<file path="src/rtl/sr_latch_pkg.sv">
// Shared types and sizing helpers for the framed serial-to-parallel latch.
// SR_LATCH_PARITY_EN adds one odd-parity bit to every frame.
package sr_latch_pkg;

  typedef enum logic [1:0] {
    CNT_IDLE,
    CNT_SHIFTING,
    CNT_FULL,
    CNT_OVERRUN
  } cnt_state_t;

`ifdef SR_LATCH_PARITY_EN
  localparam int PAR_BITS = 1;
`else
  localparam int PAR_BITS = 0;
`endif

  function automatic int frame_len(input int n);
    return n + PAR_BITS;
  endfunction

  function automatic int cnt_width(input int frame);
    return $clog2(frame + 2);
  endfunction

endpackage

</file>
<file path="src/rtl/sr_lane.sv">
// One serial lane: frame-wide shift register plus odd-parity check.
// SR_LATCH_PARITY_EN enables the parity bit and its check.
module sr_lane
  import sr_latch_pkg::*;
#(
  parameter int N         = 8,
  parameter int MSB_FIRST = 0
) (
  input  logic         clk,
  input  logic         clr,
  input  logic         shift,
  input  logic         din,
  output logic [N-1:0] data,
  output logic         par_ok
);

  localparam int FRAME = frame_len(N);

  logic [FRAME-1:0] sr;

  always_ff @(posedge clk or posedge clr) begin
    if (clr) begin
      sr <= '0;
    end else if (shift) begin
      if (MSB_FIRST != 0) begin
        sr <= {sr[FRAME-2:0], din};
      end else begin
        sr <= {din, sr[FRAME-1:1]};
      end
    end
  end

  // The parity bit is shifted last, so it sits opposite the data start.
  if (MSB_FIRST != 0) begin : g_msb
    assign data = sr[FRAME-1 -: N];
  end else begin : g_lsb
    assign data = sr[N-1:0];
  end

`ifdef SR_LATCH_PARITY_EN
  assign par_ok = ^sr;
`else
  assign par_ok = 1'b1;
`endif

endmodule

</file>
<file path="src/rtl/sr_latch_framed.sv">
// Multi-lane framed shift register with bit-count checked output latch.
// SR_LATCH_PARITY_EN adds per-frame odd parity and parity_err.
module sr_latch_framed
  import sr_latch_pkg::*;
#(
  parameter int N         = 8,
  parameter int CH        = 1,
  parameter int MSB_FIRST = 0
) (
  input  logic          clk,
  input  logic          clr,
  input  logic          sclk,
  input  logic          rclk,
  input  logic [CH-1:0] ser_in,
  input  logic          err_clr,
  output logic [CH*N-1:0] par_out,
  output logic          upd,
  output logic          frame_err,
  output logic          parity_err
);

  localparam int FRAME = frame_len(N);
  localparam int CW    = cnt_width(FRAME);
  localparam logic [CW-1:0] FULL_CNT = CW'(FRAME);

  logic [CW-1:0]   cnt;
  logic [CW-1:0]   cnt_nxt;
  cnt_state_t      st;
  logic [CH*N-1:0] data;
  logic [CH-1:0]   ok;
  logic            par_good;
  logic            latch_try;
  logic            latch_ok;
  logic            frame_ev;

  for (genvar c = 0; c < CH; c++) begin : g_lane
    sr_lane #(
      .N         (N),
      .MSB_FIRST (MSB_FIRST)
    ) u_lane (
      .clk    (clk),
      .clr    (clr),
      .shift  (sclk),
      .din    (ser_in[c]),
      .data   (data[c*N +: N]),
      .par_ok (ok[c])
    );
  end

  assign par_good = &ok;

  always_comb begin
    st = CNT_SHIFTING;
    if (cnt == '0) begin
      st = CNT_IDLE;
    end else if (cnt == FULL_CNT) begin
      st = CNT_FULL;
    end else if (cnt > FULL_CNT) begin
      st = CNT_OVERRUN;
    end
  end

  // sclk wins a collision: the latch request is dropped, not accepted.
  always_comb begin
    cnt_nxt   = cnt;
    latch_try = 1'b0;
    frame_ev  = 1'b0;
    if (sclk) begin
      if (st != CNT_OVERRUN) begin
        cnt_nxt = cnt + 1'b1;
      end
      frame_ev = rclk;
    end else if (rclk) begin
      cnt_nxt = '0;
      if (st == CNT_FULL) begin
        latch_try = 1'b1;
      end else begin
        frame_ev = 1'b1;
      end
    end
  end

  assign latch_ok = latch_try & par_good;

  always_ff @(posedge clk or posedge clr) begin
    if (clr) begin
      cnt       <= '0;
      par_out   <= '0;
      upd       <= 1'b0;
      frame_err <= 1'b0;
    end else begin
      cnt       <= cnt_nxt;
      upd       <= latch_ok;
      frame_err <= (frame_err & ~err_clr) | frame_ev;
      if (latch_ok) begin
        par_out <= data;
      end
    end
  end

`ifdef SR_LATCH_PARITY_EN
  logic parity_ev;

  assign parity_ev = latch_try & ~par_good;

  always_ff @(posedge clk or posedge clr) begin
    if (clr) begin
      parity_err <= 1'b0;
    end else begin
      parity_err <= (parity_err & ~err_clr) | parity_ev;
    end
  end
`else
  assign parity_err = 1'b0;
`endif

endmodule
</file>
<file path="config.mk">
export PLATFORM = ihp-sg13g2
export DESIGN_NAME = sr_latch_framed
export DESIGN_NICKNAME = d
export VERILOG_FILES = /design/src/rtl/sr_latch_pkg.sv /design/src/rtl/sr_lane.sv /design/src/rtl/sr_latch_framed.sv
export SDC_FILE = /design/constraint.sdc
export NUM_CORES = 1
export LEC_CHECK = 0
export ABC_AREA = 1
export ABC_CLOCK_PERIOD_IN_PS = 1060
export BUFFER_PORTS_ARGS = -buffer_cell sg13g2_buf_2
export CORE_ASPECT_RATIO = 0.7
export CORE_UTILIZATION = 30
export CTS_CLUSTER_DIAMETER = 80
export DETAILED_ROUTE_END_ITERATION = 7
export GPL_TIMING_DRIVEN = 0
export HOLD_SLACK_MARGIN = 0.05
export SYNTH_ARGS = -nofsm -noshare
export SYNTH_HDL_FRONTEND = slang
export SYNTH_SLANG_ARGS = --single-unit
</file>
<file path="constraint.sdc">
create_clock -name clk -period 1.06 [get_ports clk]
set_clock_uncertainty 0.15 [all_clocks]
set_input_delay 0.159 -clock clk [delete_from_list [all_inputs] [get_ports clk]]
set_output_delay 0.159 -clock clk [all_outputs]
set_load 0.005 [all_outputs]
</file>
==> results.txt, run 1 <==
The flow ran to the end, and the final reports show no timing, DRC or antenna violations. The startpoint identified for the worst register-to-register timing path is cnt[3]. When the netlist entered floorplanning its net count stood at 101.

The clock latency on the worst-skew pair is 0.19 ns. The largest vdd supply drop is 3.856 mV. The standard cell area after detailed placement came out at 1912 sq um.

The length of routed wiring on Metal2 is 1456 um. A synthesized cell averages 18.16 sq um. The final layout contains 137 nets. The final worst slack came out at 0.04325 ns.

The routed design uses 1332 um of Metal3 wire. The x dimension of the die is 125.6 um. Detailed placement finished with a half-perimeter wire length of 2071 um. The routed layout has 715 vias.

Traced cell by cell, the critical path runs through inv_2, nor2_2, nand2_2, nor2_2, buf_8, mux2_2. The count of endpoints failing hold in the final timing report came out at 0. The Metal4 wirelength from detailed routing came out at 15 um. Of the available clock period, the critical path in the final layout requires 95.92%.

The area of the core is 5458 sq um. The most frequent cell after synthesis is dfrbpq_1. The first detailed-routing pass took 4 iterations. The number of antenna violations at the first check in global routing is 0. Once detail routing completed, the nets flagged for antenna violations numbered 0. The maximum number of pins on one net before global-route repair came out at 9. The final count of pins violating max slew came out at 0. For this design the static power due to leakage is 218.9 nW. For this configuration, the core starts out at a cell density of 31.62%.

The minimum clock period after layout came out at 1.017 ns. The count of warnings emitted by yosys is 1. The number of well taps came out at 0. The floorplan step defined a die boundary enclosing 12,370 sq um. Across all register-to-register paths, the minimum setup slack is 0.04 ns.

The tree is rooted in a buf_4. Yosys attributes the largest share of cell area to dfrbpq_1, nand2_1, nor2_2, o21ai_1, inv_1. The DRC violation count after routing is 0. Headroom to the max-slew limit came out at 91.02%. The port buffer count is 15. The worst setup path is of the reg -> reg kind. The most used flip-flop cell after synthesis is dfrbpq_1.

Global routing consumed, over all layers together, 3.482% of the routing resources. The number of global-route vias before repair came out at 763. Before CTS, the worst setup slack after placement is -0.2302 ns. The number of placement rows is 16.

The clock-pin slew of the registers on the worst-case setup and hold paths is 0.04 ns. The layout cell share with drive strength beyond 1 is 34.35%. The count of state elements after synthesis came out at 22. The total clock buffers created by CTS came out at 5. Among all stages on the critical path, the largest delay is contributed by dfrbpq_2. The number of filler instances in the final layout came out at 349. In this run the number of H-tree levels came out at 2. Routability-driven placement finished with a final weighted congestion of 0.4541. The logic depth of the worst path, buffers included came out at 6.

The per-cell routed wire length came out at 21.40 um. The total number of clock tree sinks came out at 22. The detailed router used layers up to and including Metal4.

The startpoint identified for the worst hold timing path is sclk. The maximum fanout count along the critical path came out at 5. For the worst setup path, the data arrival time is 0.94 ns. The maximum clock path buffer count came out at 2. The max-fanout violation count is 0. At the pin with the least slew margin, the transition time is 0.2251 ns.

The worst setup path is launched from a register. The TritonCTS clock tree is done. The detailed router finished its first iteration with 21 violations. The depth of the most critical reg-to-reg path came out at 6. Synthesis instantiated 19 different standard cells from the library. The cell type group with the largest total delay on the critical path is simple AND/OR/NAND/NOR gates. The detailed-route vias per instance came out at 5.458. STA classifies the critical path endpoint as a register. The fraction of the yosys area taken by sequential cells is 62.46%. Among the stages of the critical path, the cell type that occurs most often is nor2_2. The top-area cell type share of the netlist area is 62.46%. The tightest min-delay check is of the in -> reg type.

The power density over the cells came out at 1039 nW/um^2. 17 I/O pins were placed. The area growth from synthesis to layout is 23.13%. The sum of overflow across all layers after global routing is 0. The critical path starts at cnt[3]. The cell area after synthesis is 1725 sq um. The top cell type by total area after synthesis is dfrbpq_1. The first global-routing pass estimated 4615 um of wire.

The routed wire length is 2804 um. The total inserted antenna cells came out at 0. The final count of negative-setup-slack endpoints came out at 0. The worst hold path passes through 4 cells. The summed area of non-filler cells in the final layout came out at 2125 sq um. For this run, the top clock speed supported by timing is 983.5 MHz. The number of buffers and inverters on the critical path is 2. In this run the vertical extent of the chip is 98.45 um.

The required time of the worst setup path came out at 0.98 ns. The commonest cells after synthesis are dfrbpq_1, nand2_1, inv_1, o21ai_1, nor2_2. The number of max-cap violations is 0. After technology mapping, the gate count stands at 95. Setup repair after global routing left no endpoint under its margin.

In this design, the stage delay of the slowest critical-path cell is 0.20 ns.
==> worst register-to-register path, delay by kind of cell, from the launching register on <==
family / cells / stage delay (ns)
buf+inv: 2 / 0.14
flops: 1 / 0.20
mux: 1 / 0.17
simple gates: 3 / 0.24
==> report_power, final <==
group | internal [mW] | switching [mW]
registers | 1.41 | 0.0854
logic | 0.197 | 0.161
clock network | 0.179 | 0.171
==> path summary, 6_finish.rpt <==
| kind | endpoint |
|---|---|
| max | par_out[4] |
| min | g_lane[0].u_lane.data[2] |
| max reg2reg | par_out[4] |
| min reg2reg | g_lane[0].u_lane.data[2] |
| max in group asynchronous | g_lane[0].u_lane.data[1] |
| min in group asynchronous | upd |
==> cell type report <==
type / instances / area (sq um) / share of cell area, %
clock buffers: 5 / 72.58 / 3.416
clock inverters: 2 / 10.89 / 0.5124
inverters: 14 / 81.65 / 3.843
tie cells: 1 / 7.258 / 0.3416
flip-flops and latches: 22 / 1085 / 51.07
multi-input cells: 54 / 511.7 / 24.08
plain buffers: 4 / 47.17 / 2.220
repair buffers: 29 / 308.4 / 14.52
==> per-stage QoR <==
stage	hold slack (ns)	power, mW	setup TNS, ns	std cells	util, %
floorplan	0.08992	1.675	0	95	-
global placement	0.1252	1.830	-0.6157	110	34.11
detailed placement	0.1271	1.851	-1.738	117	35.04
CTS	0.07500	2.217	0	130	38.23
global route	0.1006	2.316	0	131	38.93
finish	0.08684	2.207	0	131	38.93
==> per-layer routing <==
layer | up-vias | GRT usage (%)
Metal1 | 381 | -
Metal4 | 0 | 0
Metal5 | - | 0
Metal2 | 328 | 8.743
Metal3 | 6 | 5.623
==> cells in the final DEF (no fill, tap or decap) <==
master,Yosys,routed
nor3_1,1,1
nand3_1,4,4
nand2_1,15,15
dfrbpq_2,0,4
dlygate4sd3_1,0,4
inv_1,11,13
nand2_2,1,1
buf_1,2,9
buf_8,1,3
a21oi_2,3,3
buf_2,1,17
nand2b_1,1,1
a21oi_1,6,6
nor2_2,7,7
inv_2,3,3
o21ai_1,8,8
buf_4,0,5
mux2_2,2,2
tielo,1,1
xnor2_1,1,1
nor2_1,5,5
dfrbpq_1,22,18
==> sequential cells by signal (all words and copies together), names as in the netlist <==
| signal | count |
|---|---|
| cnt | 4 |
| frame_err | 1 |
| g_lane.u_lane.data | 8 |
| par_out | 8 |
| upd | 1 |
==> cell families (layout without fill, tap and decap cells) <==
| family | count (synthesis) | after routing | synth area share, % |
|---|---|---|---|
| simple gates | 34 | 34 | 16.61 |
| flops | 22 | 22 | 62.46 |
| buf+inv | 18 | 54 | 7.466 |
| compound gates | 17 | 17 | 9.884 |
| mux | 2 | 2 | 2.313 |
| other cells | 1 | 1 | 0.4206 |
| xor+xnor | 1 | 1 | 0.8412 |
==> what timing repair did <==
item	in CTS	in global routing
endpoints found under the hold margin	3	0
pin swaps	1	3
endpoints found under the setup margin	5	12
setup buffers	2	2
gates resized for setup	4	6
hold buffers	4	0
No activity file was read; power rests on OpenSTA's default activity.
==> run 2, diff against run 1 <==
SYNTH_HIERARCHICAL = 1   (was default)
==> run 2 against run 1 <==
Sequential share of layout area down 3.9 points; combinational power down 51%; die area up 7.2%; cell area up 8.2%; sequential power down 16%; fmax up 2.4%; total power down 18%; worst setup slack better by 0.023 ns; first-iteration DRC count unchanged; final cell count up 11%; largest power group unchanged.
==> results.txt, run 2 <==
The port buffer count came to 15 (unchanged). The count of state elements after synthesis came out at 22 (unchanged). The layout cell share with drive strength beyond 1 is 36.99% (+2.6 points). The share of the cycle needed by the critical path after routing was 93.70% (-2.2 points). The boundary pin count is 17 (unchanged). The total clock buffers created by CTS was 5 (unchanged). The total number of vias came out at 794 (+11%). TritonCTS built the clock tree.

The top-area cell type share of the netlist area is 56.46% (-6.0 points). The flow ran to the end, and the final reports show no timing, DRC or antenna violations. The static power due to leakage is 250.4 nW (+14%).

The library cell used most frequently in the layout, excluding fill and tap cells, is nand2_1. The minimum clock period after layout came to 0.9933 ns (-0.02349 ns). The routed wire length came out at 3167 um (+13%).

The gate count of the mapped netlist is 111 (+17%). The synthesized area per cell is 17.20 sq um (-5.3%). The die area came out at 13,260 sq um (+7.2%).

The number of placement rows came to 17 (+1). The type of the worst min-delay path is in -> reg. The per-cell routed wire length came to 21.69 um (+1.3%). The count of H-tree levels built during CTS is 2 (unchanged).

The first-pass GRT wire length came out at 5191 um (+12%). The total inserted antenna cells is 0 (unchanged). The clock latency on the worst-skew pair is 0.19 ns (about the same). The max-slew headroom at the worst pin came out at 87.51% (-3.5 points). In the layout the commonest cells are nand2_1, nand2_2, dfrbpq_1.

The final count of negative-setup-slack endpoints came out at 0 (unchanged). Clock tree synthesis selected as its root buffer the cell buf_4. The net count after synthesis came out at 117 (+16%). Setup repair after global routing could not meet its margin everywhere. The cell area after synthesis came out at 1909 sq um (+11%). The required time of the worst setup path came to 0.97 ns (about the same). The last weighted congestion value of the routability-driven placer came to 0.4604 (+1.4%). The length of routed wiring on Metal2 is 1752 um (+20%).

The class of the most critical setup path is reg -> reg. The top cell type by total area after synthesis is dfrbpq_1. By area the synthesized netlist is led by dfrbpq_1, nand2_2, nand2_1, o21ai_1, inv_1. The maximum fanout count along the critical path came out at 8 (+3). The max-fanout violation count came out at 0 (unchanged). The final count of pins violating max slew is 0 (unchanged). The clock-pin slew of the registers on the worst-case setup and hold paths is 0.05 ns (about the same). The x dimension of the die came to 130.3 um (+3.7%).

The summed area of non-filler cells in the final layout was 2299 sq um (+8.2%). The fraction of the yosys area taken by sequential cells was 56.46% (-6.0 points). The initial standard-cell utilization of the core came out at 31.25% (-0.36 points).

The simple-gate portion of the synthesized area came to 25.19% (+8.6 points). The maximum clock path buffer count came out at 2 (unchanged). The number of global-route vias before repair is 839 (+10%).

The final HPWL from detailed placement came out at 2212 um (+6.8%). For this run, the leading register cell type out of synthesis is dfrbpq_1. The total number of clock tree sinks is 22 (unchanged). The arrival time of the worst setup path came out at 0.91 ns (-0.03 ns). The power density over the cells came out at 785.7 nW/um^2 (-24%). The maximum number of pins on one net before global-route repair came out at 9 (unchanged). The commonest cells after synthesis are nand2_1, dfrbpq_1, nand2_2, inv_1, o21ai_1.

The Metal4 wirelength from detailed routing came to 53 um (+250%). The area of the core came out at 6107 sq um (+12%). The total routing usage reported by global routing is 3.623% (+0.14 points). The worst setup path is launched from a register. The DRC violation total after the first TritonRoute iteration came out at 21 (unchanged). The DRC violation count after routing is 0 (unchanged). The sum of overflow across all layers after global routing is 0 (unchanged). The most frequent cell after synthesis is nand2_1. The total iterations of the first detailed-routing run is 4 (unchanged). The xor-xnor portion of the synthesized cell area is 0% (-0.84 points). The share of the synthesized area in compound gates (AO/OA/AOI/OAI) is 6.747% (-3.1 points). The number of well taps is 0 (unchanged). The largest vdd supply drop came out at 3.059 mV (-21%). The number of antenna violations at the first check in global routing is 0 (unchanged). The combinational family with the most area after synthesis is simple AND/OR/NAND/NOR gates.

The proportion of synthesized area in mux cells came out at 0% (-2.3 points). The worst slack at placement came out at -0.2385 ns (-0.008286 ns). The fmax is 1007 MHz (+2.4%). The wire length on Metal3 is 1362 um (+2.3%). The count of warnings emitted by yosys is 4 (+3). The die outline height is 101.7 um (+3.3%). The placed cell count is 130 (+11%). The count of endpoints failing hold in the final timing report came out at 0 (unchanged). The final layout net count was 152 (+11%). The utilization after layout is 37.64% (-1.3 points). The final worst slack came to 0.06674 ns (+0.02349 ns). The standard cell area after detailed placement is 2074 sq um (+8.4%). The measured slew at the worst slew-check pin is 0.3132 ns (+0.08813 ns). The final non-filler cell total is 146 (+11%). The detailed-route vias per instance was 5.438 (-0.36%). STA classifies the critical path endpoint as a register. The number of max-cap violations came out at 0 (unchanged). Compared with the post-synthesis result, the final layout area differs by 20.44%. The count of antenna-violating nets left after detailed routing is 0 (unchanged). The unique cell type count in the Yosys netlist came out at 22 (+3).
[run 2: critical path, cell delays in order, from the launching register on]
cell and delay (ns):
dfrbpq_2 0.20, inv_2 0.04, nor2_2 0.05, nand2_2 0.07, inv_2 0.04, nand2_2 0.07, buf_8 0.09, buf_16 0.07
o21ai_1 0.08
[run 2: per-layer routing]
| metal | vias to the layer above | GRT usage (%) | share of wire (%) |
|---|---|---|---|
| Metal2 | 356 | 9.252 | 55 |
| Metal1 | 424 | - | - |
| Metal4 | 0 | 0 | 1.7 |
| Metal3 | 14 | 5.703 | 43 |
| Metal5 | - | 0 | 0 |
[run 2: logic make-up (layout without fill, tap and decap cells)]
family | count (synthesis) | count (layout)
other | 2 | 2
and+or+nand+nor | 53 | 53
AOI/OAI and AO/OA | 14 | 14
DFF | 22 | 22
buffers and inverters | 20 | 55
[run 2: stage by stage]
step | total power, mW | setup TNS, ns | hold WS [ns]
floorplan | 1.376 | 0 | 0.08992
global placement | 1.420 | -0.2406 | 0.1271
detailed placement | 1.434 | -1.725 | 0.1301
CTS | 1.810 | 0 | 0.05879
global route | 1.886 | -0.03577 | 0.06357
finish | 1.806 | 0 | 0.06279
[run 2: timing repair]
item / 4_1_cts / 5_1_grt
hold buffers: 3 / 0
resized for setup: 4 / 6
pin swaps: 0 / 1
setup endpoints to repair: 7 / 8
setup buffers: 2 / 4
endpoints found under the hold margin: 3 / 0
[run 2: worst paths after layout]
check                                          from  depth (start not counted)  slack, ns                       end
setup / recovery                             cnt[3]                          8       0.07                par_out[5]
hold / removal                                 sclk                          3       0.06                    cnt[3]
setup reg to reg                             cnt[3]                          8       0.07                par_out[5]
hold reg to reg            g_lane[0].u_lane/data[0]                          2       0.14  g_lane[0].u_lane/data[0]
max in group asynchronous                       clr                          3       0.41                par_out[2]
min in group asynchronous                       clr                          2       0.22  g_lane[0].u_lane/data[7]
[run 2: area by class of cell]
cell class / count / area (sq um)
fillers: 394 / 3808
flip-flops and latches: 22 / 1085
plain buffers: 4 / 83.46
repair buffers: 28 / 297.6
multi-input cells: 67 / 609.6
inverters: 16 / 125.2
tie cells: 2 / 14.52
clock buffers: 5 / 72.58
clock inverters: 2 / 10.89
[run 2: power breakdown]
group          internal [mW]  switching [mW]  total (mW)
Sequential              1.22          0.0363        1.26
Combinational         0.0819          0.0953       0.177
Clock                  0.180           0.188       0.368
Total                   1.49           0.320        1.81
